## src/rtl/alu_pkg.sv

```systemverilog
// Shared definitions for the 74381-style ALU and its command sequencer.
package alu_pkg;

  localparam int unsigned WIDTH_DEFAULT = 32;

  // ALU function select codes; the sequencer passes these through untouched.
  localparam logic [2:0] OP_CLR = 3'b000;
  localparam logic [2:0] OP_BMA = 3'b001;
  localparam logic [2:0] OP_AMB = 3'b010;
  localparam logic [2:0] OP_ADD = 3'b011;
  localparam logic [2:0] OP_XOR = 3'b100;
  localparam logic [2:0] OP_OR  = 3'b101;
  localparam logic [2:0] OP_AND = 3'b110;
  localparam logic [2:0] OP_PRE = 3'b111;

  typedef enum logic [1:0] {
    StIdle   = 2'd0,
    StSettle = 2'd1,
    StResult = 2'd2
  } seq_state_e;

endpackage

```

## src/rtl/alu_cmd_sequencer.sv

```systemverilog
// Command front end for the ALU: registers operands onto the ALU inputs, waits a
// programmable settle time, captures the result and hands it downstream.
module alu_cmd_sequencer
  import alu_pkg::*;
#(
  parameter int unsigned WIDTH         = WIDTH_DEFAULT,
  parameter int unsigned SETTLE_CYCLES = 1
) (
  input  logic             clk,
  input  logic             rst,
  input  logic             cmd_valid,
  output logic             cmd_ready,
  input  logic [WIDTH-1:0] cmd_a,
  input  logic [WIDTH-1:0] cmd_b,
  input  logic [2:0]       cmd_s,
  input  logic             cmd_cin,
  input  logic             cmd_chain,
  output logic [WIDTH-1:0] alu_a,
  output logic [WIDTH-1:0] alu_b,
  output logic [2:0]       alu_s,
  output logic             alu_cin,
  input  logic [WIDTH-1:0] alu_f,
  input  logic             alu_cout,
  input  logic             alu_ovf,
  output logic             res_valid,
  input  logic             res_ready,
  output logic [WIDTH-1:0] res_f,
  output logic             res_cout,
  output logic             res_ovf,
  output logic             ovf_sticky,
  output logic             busy
);

  localparam logic [3:0] CntInit = 4'(SETTLE_CYCLES - 1);

  seq_state_e       state_q, state_d;
  logic [3:0]       cnt_q, cnt_d;
  logic [WIDTH-1:0] alu_a_q, alu_a_d, alu_b_q, alu_b_d;
  logic [2:0]       alu_s_q, alu_s_d;
  logic             alu_cin_q, alu_cin_d;
  logic [WIDTH-1:0] res_f_q, res_f_d;
  logic             res_cout_q, res_cout_d;
  logic             res_ovf_q, res_ovf_d;
  logic             res_valid_q, res_valid_d;
  logic             sticky_q, sticky_d;
  logic             accept;

  // Handshake: accept when idle, or when the held result retires this edge.
  always_comb begin
    cmd_ready = (state_q == StIdle) || ((state_q == StResult) && res_ready);
    accept    = cmd_valid && cmd_ready;
  end

  // Next-state logic: FSM sequencing, capture, and command load.
  always_comb begin
    state_d     = state_q;
    cnt_d       = cnt_q;
    alu_a_d     = alu_a_q;
    alu_b_d     = alu_b_q;
    alu_s_d     = alu_s_q;
    alu_cin_d   = alu_cin_q;
    res_f_d     = res_f_q;
    res_cout_d  = res_cout_q;
    res_ovf_d   = res_ovf_q;
    res_valid_d = res_valid_q;
    sticky_d    = sticky_q;

    unique case (state_q)
      StIdle: begin
        if (accept) state_d = StSettle;
      end
      StSettle: begin
        if (cnt_q == 4'd0) begin
          res_f_d     = alu_f;
          res_cout_d  = alu_cout;
          res_ovf_d   = alu_ovf;
          res_valid_d = 1'b1;
          sticky_d    = sticky_q | alu_ovf;
          state_d     = StResult;
        end else begin
          cnt_d = cnt_q - 4'd1;
        end
      end
      StResult: begin
        if (res_ready) begin
          res_valid_d = 1'b0;
          state_d     = accept ? StSettle : StIdle;
        end
      end
      default: state_d = StIdle;
    endcase

    // Chain uses the result register as it stands, i.e. the value retiring now.
    if (accept) begin
      alu_a_d   = cmd_chain ? res_f_q : cmd_a;
      alu_b_d   = cmd_b;
      alu_s_d   = cmd_s;
      alu_cin_d = cmd_cin;
      cnt_d     = CntInit;
      if (!cmd_chain) sticky_d = 1'b0;
    end
  end

  // State and datapath registers, cleared asynchronously.
  always_ff @(posedge clk or posedge rst) begin
    if (rst) begin
      state_q     <= StIdle;
      cnt_q       <= 4'd0;
      alu_a_q     <= '0;
      alu_b_q     <= '0;
      alu_s_q     <= 3'd0;
      alu_cin_q   <= 1'b0;
      res_f_q     <= '0;
      res_cout_q  <= 1'b0;
      res_ovf_q   <= 1'b0;
      res_valid_q <= 1'b0;
      sticky_q    <= 1'b0;
    end else begin
      state_q     <= state_d;
      cnt_q       <= cnt_d;
      alu_a_q     <= alu_a_d;
      alu_b_q     <= alu_b_d;
      alu_s_q     <= alu_s_d;
      alu_cin_q   <= alu_cin_d;
      res_f_q     <= res_f_d;
      res_cout_q  <= res_cout_d;
      res_ovf_q   <= res_ovf_d;
      res_valid_q <= res_valid_d;
      sticky_q    <= sticky_d;
    end
  end

  assign alu_a      = alu_a_q;
  assign alu_b      = alu_b_q;
  assign alu_s      = alu_s_q;
  assign alu_cin    = alu_cin_q;
  assign res_f      = res_f_q;
  assign res_cout   = res_cout_q;
  assign res_ovf    = res_ovf_q;
  assign res_valid  = res_valid_q;
  assign ovf_sticky = sticky_q;
  assign busy       = (state_q != StIdle);

endmodule

```

## config.mk

```make
export PLATFORM = asap7
export DESIGN_NAME = alu_cmd_sequencer
export DESIGN_NICKNAME = d
export VERILOG_FILES = /design/src/rtl/alu_pkg.sv /design/src/rtl/alu_cmd_sequencer.sv
export SDC_FILE = /design/constraint.sdc
export NUM_CORES = 1
export LEC_CHECK = 0
export ABC_AREA = 1
export BUFFER_PORTS_ARGS = -buffer_cell BUFx2_ASAP7_75t_R
export CAP_MARGIN = 20
export CORE_MARGIN = 1
export CORE_UTILIZATION = 45
export CORNER = TC
export CTS_BUF_LIST = BUFx8_ASAP7_75t_R
export CTS_CLUSTER_DIAMETER = 25
export DETAILED_ROUTE_END_ITERATION = 6
export GPL_TIMING_DRIVEN = 0
export PLACE_DENSITY = 0.78
export SYNTH_ARGS = -nofsm -noshare
export SYNTH_HDL_FRONTEND = slang
export SYNTH_SLANG_ARGS = --single-unit
```

## constraint.sdc

```tcl
# times in ps, capacitances in fF
create_clock -name clk -period 710 [get_ports clk]
set_clock_uncertainty 20 [all_clocks]
set_input_delay 71 -clock clk [delete_from_list [all_inputs] [get_ports clk]]
set_output_delay 71 -clock clk [all_outputs]
set_load 0.5 [all_outputs]
```

==> reports/results.tsv, run 1 <==
metric	value	unit
arrival	215	ps
startpoint_type	register	
syn-cell-area	87.71	µm²
final.setup.tns	0	ps
drive_gt1_frac	0.3549	
ctsRootBufferMaster	BUFx8	
path_clk_slew	22	ps
rrSetupSlack	406	ps
grt_pass1_vias	5851	
die_x	15.96	µm
clockBufferDepth	2	
antenna_cells	0	
r2r-end	res_f[12]	
wl_per_cell	1.790	µm
start_util	0.4572	
crit_required	619	ps
critPathSlowestCell	DFFASRHQNx1	
vias_per_cell	5.810	
grtUsageTotal	0.09016	
first_iter_violations	93	
wl_m4	161	µm
yosysWarnings	1	
synth_cell_type_count	22	
status	finished clean	
setup_viol	0	
finalInstanceArea	114.0	µm²
cp_slowest_stage_delay	85	ps
hold_path.class	input pin to async pin	
syn2layout_area_growth	29.97	%
syn_avg_cell_area	0.1489	µm²
async_flop_share	1.000	
yosys.area.top_type_share	0.4754	
path_class	register to primary output	
synthCells	589	
dieArea	254.8	µm²
path_max_fanout	5	
slew_headroom	0.6060	
core-area	191.8	µm²
clk-insertion-delay-late	58	ps
grt_pass1_wl	2963	µm
drv_slew	0	
post-cts-setup-buffers	0	
layout.nets	1029	
place_area	111.6	µm²
dr_wl_m3	898	µm
worst_pin_slew	126.1	ps
reg2reg_depth	6	
htree_levels	3	
grt_max_degree	40	
final.setup.worst_slack	403.9	ps
cp-end-kind	primary output	
place.port_buffers	211	
drt_drc_violations_left	0	
rsz0062_at_grt	no	
tritoncts	done	
detail-route-antenna-nets	0	
routed.top_layer	M5	
clock.fmax	3267	MHz
ir_worst_vdd	2283	µV
rows	51	
hold_buffers	0	
io_pins	213	
cp_cell_sequence	INVx1 -> AOI21x1 -> BUFx2	
num_vias	5979	
wirelength	1842	µm
cts_made_buffers	9	
synthFlopType	DFFASRHQNx1	
place_ws	408.4	ps
firstDrtPassIters	3	
place.gp.congestion	0.5444	
gr-total-overflow	0	
ys_seq_elements	110	
yosys.area.top_type	DFFASRHQNx1	
hold_violations	0	
maxCapViolations	0	
fin_crit	306.1	ps
die_h	15.96	µm
cts.sinks	110	
powerDensity	8903	nW/µm²
synth_seq_area_share	0.4754	
wl_m2	652	µm
reg2reg_from	cnt_q[1]	
cts_resized	0	
finalPower	0.001015	W
finalCritPeriodShare	0.4311	
p_leak	73.06	nW
hpwl	1498	µm
netlist_top_cells_area	DFFASRHQNx1 (48%), NAND2x2 (10%), NOR2x1 (6.4%)	
layout by cell type, fill, tap and decap left out:
cell type and count:
AND2x2 2, AND3x1 3, AO21x1 32, AOI21x1 37, BUFx12f 3, BUFx16f 1, BUFx2 231, BUFx24 1
BUFx3 7, BUFx4f 1, BUFx8 9, CKINVDCx5p33 1, DFFASRHQNx1 110, INVx1 110, INVx2 1, INVx3 2
INVx4 3, INVx5 1, NAND2x1 54, NAND2x2 61, NAND3x1 34, NOR2x1 64, NOR2x2 3, NOR3x1 1
OAI21x1 42, OR3x1 1, TIEHIx1 110, XNOR2x2 1, XOR2x2 1
power by group:
part / switching, W / internal (W)
logic: 0.000310 / 0.000225
registers: 0.0000540 / 0.000312
clock network: 0.0000655 / 0.0000482
flip-flops by register name, summed over array words and instances, names as in the netlist:
name        flops
alu_cin         1
res_cout        1
alu_s           3
ovf_sticky      1
res_f          32
alu_b          32
alu_a          32
res_ovf         1
res_valid       1
state_q         2
cnt_q           4
cells by family (layout without fill, tap and decap cells):
logic type      after synthesis  in the layout  share of synthesized area
flops                       110            110                     0.4754
other cells                   1            110                  0.0004987
simple gates                223            223                     0.2940
xor+xnor                      2              2                   0.003657
buf+inv                     142            371                    0.08943
compound gates              111            111                     0.1370
worst max-delay path: cells and delay by family, from the launching register on:
kind	cells	cell delay [ps]
flip-flops	1	85
buffers and inverters	2	55
AO/OA/AOI/OAI	1	18
area by class of cell:
| class | instances | area, µm² |
|---|---|---|
| clock buffer | 9 | 1.575 |
| tap | 102 | 2.974 |
| clock inverter | 7 | 0.8019 |
| tie | 110 | 4.811 |
| multi-input combinational | 336 | 38.13 |
| fill | 1053 | 77.84 |
| buffer | 31 | 2.974 |
| inverter | 111 | 4.899 |
| timing repair buffer | 213 | 16.14 |
| sequential | 110 | 41.70 |
per-layer routing:
metal  global-route usage  up-vias
M1                      -     2333
M7                      0        -
M3                 0.1774      322
M2                 0.1927     3186
M6                      0        0
M4                0.02918      138
M5                0.04520        0
through the flow:
step,instances,hold WS [ps],util
floorplan,698,34.86,-
global placement,1011,36.09,0.5777
detailed placement,1013,36.53,0.5819
CTS,1029,12.23,0.5942
global route,1029,10.58,0.5942
finish,1029,12.07,0.5942
synthesized netlist by cell type, types with 2 or more instances:
cell and count:
AND2x2 2, AND3x1 3, AO21x1 32, AOI21x1 37, BUFx12f 3, BUFx2 20, BUFx3 7, DFFASRHQNx1 110
INVx1 110, NAND2x1 54, NAND2x2 61, NAND3x1 34, NOR2x1 64, NOR2x2 3, OAI21x1 42
worst max path at each step:
stage,startpoint,endpoint,slack (ps),cells past startpoint
after floorplan,rst,alu_a[0],325,1
after global placement,rst,alu_b[27],221,2
after detailed placement,cnt_q[0],res_f[15],408,6
after CTS,state_q[0],cmd_ready,401,3
after global routing,state_q[0],cmd_ready,393,3
final,state_q[0],cmd_ready,404,3
(Power assumes the default switching activity.)
==> inputs of run 2 (changes only) <==
Clock period 710 ps to 290 ps, I/O delays scaled along.
==> run 2 against run 1 <==
Net effect:
- core utilization increased by 7.2 points
- sequential share of layout area fell by 3.9 points
- worst hold slack lost 10 ps
- sequential cell count did not move
- non-clock buffer count is 191 higher
- via count up 16%
- worst setup slack got worse by 400 ps
- final cell count rose by 19%
- clock power increased by 150%
- critical path type is now register to register
==> reports/results.tsv, run 2 (synthesis results as in run 1) <==
metric	value	unit	change
startpoint_type	register		
finalInstanceArea	127.7	µm²	+12%
maxCapViolations	0		unchanged
min-delay-start	cmd_a[26]		
first_iter_violations	89		-4.3%
finalCritPeriodShare	0.9719		
sequentialPowerShare	0.348		-0.012
clock.fmax	3548	MHz	
die_x	15.96	µm	unchanged
path_max_fanout	10		+5
reg2reg_from	cnt_q[1]		
final.setup.worst_slack	8.150	ps	-395.8 ps
path_clk_slew	21	ps	about the same
drive_gt1_frac	0.4651		+0.1102
crit_required	307	ps	-312 ps
layout_common_cells	BUFx2 (416), INVx1 (110), DFFASRHQNx1 (110), TIEHIx1 (110), NOR2x1 (64)		
final_common_cell	BUFx2		
start_util	0.4572		unchanged
place_ws	-9.885	ps	-418.3 ps
clk-insertion-delay-late	57	ps	about the same
ctsRootBufferMaster	BUFx8		
cts.sinks	110		unchanged
hold_violations	0		unchanged
setup_viol	0		unchanged
antenna_cells	0		unchanged
p_leak	86.34	nW	+18%
grtUsageTotal	0.1012		+0.01103
arrival	299	ps	+84 ps
p_int	0.001480	W	+150%
place.gp.congestion	0.5504		+1.1%
htree_levels	3		unchanged
hpwl	1469	µm	-1.9%
num_vias	6924		+16%
wl_per_cell	1.715	µm	-4.2%
tritoncts	done		
grt_max_degree	39		-2.5%
switchingPower	0.001083	W	+150%
switching_share	0.4225		-0.0009954
crit_start	cnt_q[1]		
rows	51		unchanged
n_fill_cell	952		-9.6%
path_class	register to register		
layout.nets	1220		+19%
wirelength	2092	µm	+14%
powerDensity	20060	nW/µm²	+130%
grt_pass1_wl	3366	µm	+14%
cp-end-kind	register		
status	finished clean		
worst_pin_slew	124.3	ps	-1.767 ps
hold_path.class	input pin to register		
drt_drc_violations_left	0		unchanged
core-area	191.8	µm²	unchanged
io_pins	213		unchanged
clockBufferDepth	2		unchanged
gr-total-overflow	0		unchanged
dieArea	254.8	µm²	unchanged
drv_slew	0		unchanged
detail-route-antenna-nets	0		unchanged
cts_made_buffers	9		unchanged
vias_per_cell	5.675		-2.3%
place.port_buffers	211		unchanged
syn2layout_area_growth	45.63	%	
die_h	15.96	µm	unchanged
firstDrtPassIters	4		+1
slew_headroom	0.6115		+0.005521
clock_power_share	0.109		-0.003
ir_worst_vdd	5960	µV	+160%
place_area	111.5	µm²	-0.10%
fin_crit	281.9	ps	
grt_pass1_vias	6905		+18%
p_comb_frac	0.543		+0.015
==> run 2: timing repair <==
action | 4_1_cts | 5_1_grt
setup buffers | 3 | 3
endpoints found under the setup margin | 69 | 78
hold endpoints to repair | 146 | 0
pin swaps | 1 | 0
resized for setup | 0 | 1
hold buffers | 185 | 0
==> run 2: power by group through the flow <==
stage               Combinational, W  Clock, W  Sequential, W
floorplan                   0.000962         0       0.000895
global placement             0.00131         0       0.000908
detailed placement           0.00132         0       0.000910
CTS                          0.00138  0.000284       0.000893
global route                 0.00147  0.000298       0.000905
finish                       0.00139  0.000280       0.000891
==> run 2: metal layers <==
| metal | global-route usage | wire length, µm |
|---|---|---|
| M7 | 0 | 0 |
| M6 | 0 | 0 |
| M5 | 0.04568 | 140 |
| M4 | 0.02283 | 166 |
| M3 | 0.2125 | 1056 |
| M2 | 0.2138 | 729 |
==> run 2: worst paths after layout <==
kind	cells past startpoint	slack, ps	to
setup / recovery	6	8	res_f[9]
hold / removal	5	2	alu_a[26]
setup reg to reg	6	8	res_f[9]
hold reg to reg	1	36	alu_b[22]
max in group asynchronous	5	149	alu_a[3]
min in group asynchronous	4	10	alu_cin
==> run 2: cell type report <==
type                       count  area [µm²]  area share
buffer                        31       3.003     0.02351
inverter                     111       4.899     0.03835
tie                          110       4.811     0.03767
timing repair buffer         404       30.03      0.2351
clock buffer                   9       1.575     0.01233
clock inverter                 7      0.6124    0.004794
sequential                   110       41.70      0.3264
multi-input combinational    336       38.13      0.2985
tap                          102       2.974     0.02329
==> run 2: through the flow <==
step / utilization / power (W) / TNS [ps] / hold WS (ps) / std cells
2_1_floorplan: - / 0.001857 / 0 / 16.21 / 698
3_3_place_gp: 0.5778 / 0.002217 / -386.2 / 34.32 / 1011
3_5_place_dp: 0.5812 / 0.002232 / -424.2 / 34.87 / 1013
4_1_cts: 0.6643 / 0.002559 / 0 / 0.04948 / 1217
5_1_grt: 0.6658 / 0.002669 / -0.01679 / 0.03793 / 1220
6_report: 0.6658 / 0.002563 / 0 / 1.830 / 1220
==> run 2: worst max-delay path, cell delays in order (launching register included) <==
cell	delay (ps)
DFFASRHQNx1	79
NAND2x2	28
NOR2x2	34
NAND2x2	41
BUFx12f	33
NAND2x2	13
NAND2x2	10
==> inputs of run 3 (changes only) <==
Settings changed: CELL_PAD_IN_SITES_DETAIL_PLACEMENT from default to 0, CELL_PAD_IN_SITES_GLOBAL_PLACEMENT from default to 1, CORE_UTILIZATION 45 to 42, PLACE_DENSITY 0.78 to 0.89.
==> run 3 against run 2 <==
Net effect:
- sequential share of layout area hardly changed
- via count is 2.0% lower
- power is 0.25% higher
- core utilization is 4.7 points lower
- combinational power hardly changed
- die area is 6.2% higher
- first-iteration DRC count is 17% lower
- register-to-register slack hardly changed
==> reports/results.tsv, run 3 (synthesis results as in run 1) <==
metric	value	unit	change
reg2reg_from	state_q[0]		
io_pins	213		unchanged
p_comb_frac	0.542		about the same
setup_viol	0		unchanged
clock_power_share	0.110		about the same
grt_max_degree	42		+7.7%
arrival	298	ps	about the same
cts_made_buffers	9		unchanged
p_leak	86.53	nW	+0.23%
sequentialPowerShare	0.348		about the same
ctsRootBufferMaster	BUFx8		
regArea	41.70	µm²	unchanged
switching_share	0.4119		-0.01052
startpoint_type	register		
drive_gt1_frac	0.4626		-0.002470
clk-insertion-delay-late	56	ps	about the same
final_common_cell	BUFx2		
slew_headroom	0.5692		-0.04232
holdWs	1.812	ps	-0.01748 ps
hold_path.class	input pin to register		
syn2layout_area_growth	45.58	%	about the same
clock.fmax	3556	MHz	+0.22%
detail-route-antenna-nets	0		unchanged
drt_drc_violations_left	0		unchanged
gr-total-overflow	0		unchanged
hold_path_depth	3		-2
first_iter_violations	74		-17%
utilization	0.6189		-0.04693
min-delay-start	cmd_chain		
die_x	16.45	µm	+3.1%
rsz0062_at_grt	no		
p_int	0.001511	W	+2.1%
layout_common_cells	BUFx2 (408), DFFASRHQNx1 (110), TIEHIx1 (110)		
wl_per_cell	1.703	µm	-0.71%
vias_per_cell	5.578		-1.7%
start_util	0.4251		-0.03208
cp-end-kind	register		
grt_pass1_wl	3226	µm	-4.2%
crit_required	307	ps	about the same
hpwl	1528	µm	+4.0%
dp_cells	1017		+0.39%
status	finished clean		
grtUsageTotal	0.09497		-0.006220
ir_worst_vdd	4910	µV	-18%
place.gp.congestion	0.5521		+0.31%
n_fill_cell	1069		+12%
rows	53		+3.9%
num_vias	6788		-2.0%
multi_input_area	38.13	µm²	unchanged
dieArea	270.6	µm²	+6.2%
place.port_buffers	211		unchanged
path_max_fanout	10		unchanged
wirelength	2072	µm	-0.96%
fin_crit	281.2	ps	-0.6090 ps
maxCapViolations	0		unchanged
worst_pin_slew	137.9	ps	+13.54 ps
powerDensity	20120	nW/µm²	+0.28%
finalCritPeriodShare	0.9698		-0.002100
layout.nets	1216		-0.33%
antenna_cells	0		unchanged
path_clk_slew	20	ps	about the same
die_h	16.45	µm	+3.1%
tritoncts	done		
drv_slew	0		unchanged
core-area	206.3	µm²	+7.5%
reg2reg_depth	5		-1
clockBufferDepth	2		unchanged
grt_pass1_vias	6863		-0.61%
htree_levels	3		unchanged
hold_violations	0		unchanged
crit_start	state_q[0]		
firstDrtPassIters	4		unchanged
path_class	register to register		
switchingPower	0.001058	W	-2.2%
finalNonFillerCells	1217		-0.25%
finalPower	0.002569	W	+0.25%
final.setup.tns	0	ps	unchanged
cts.sinks	110		unchanged
[run 3: cell types whose count changed in the layout (fill, tap and decap cells not counted), sizes merged]
cell and change:
INV -6, BUF -1
[run 3: through the flow]
step	setup slack [ps]	area, µm²
2_1_floorplan	14.45	92.50
3_3_place_gp	-9.680	111.0
3_5_place_dp	-11.08	111.7
4_1_cts	0.3952	127.1
5_1_grt	0.08096	127.7
6_report	8.759	127.7
[run 3: worst paths after layout]
path,end,slack (ps)
setup / recovery,alu_b[20],9
hold / removal,alu_a[28],2
setup reg to reg,alu_b[20],9
hold reg to reg,alu_b[16],36
max in group asynchronous,alu_b[19],116
min in group asynchronous,alu_a[19],9
[run 3: layer usage]
layer,vias to the layer above,track usage,wire length (µm)
M7,-,0,0
M6,0,0,0
M5,0,0.03479,119
M4,132,0.03237,193
M3,368,0.2091,1072
M2,3584,0.1868,687
M1,2704,-,-
[run 3: critical path, cell delays in order, from the launching register on]
cell and delay, ps:
DFFASRHQNx1 80, OAI21x1 26, NOR2x2 31, BUFx3 42, BUFx3 38, OAI21x1 17
[run 3: layout make-up]
class,instances,share of cell area
buffer,31,0.02341
tie,110,0.03768
multi-input combinational,336,0.2986
sequential,110,0.3266
tap,106,0.02421
clock buffer,12,0.01644
timing repair buffer,400,0.2342
inverter,111,0.03836
clock inverter,1,0.0005709
[run 3: power by group through the flow]
stage,Sequential [W],Clock (W),Combinational [W]
after floorplan,0.000895,0,0.000962
after global placement,0.000909,0,0.00131
after detailed placement,0.000912,0,0.00133
after CTS,0.000896,0.000289,0.00138
after global routing,0.000907,0.000298,0.00147
final,0.000894,0.000283,0.00139
[run 3: timing repair]
action,in CTS,in global routing
gates resized for setup,1,0
cloned,0,0
pin swaps,1,2
setup buffers,3,6
endpoints found under the setup margin,69,79
endpoints found under the hold margin,146,1
hold buffers,177,1
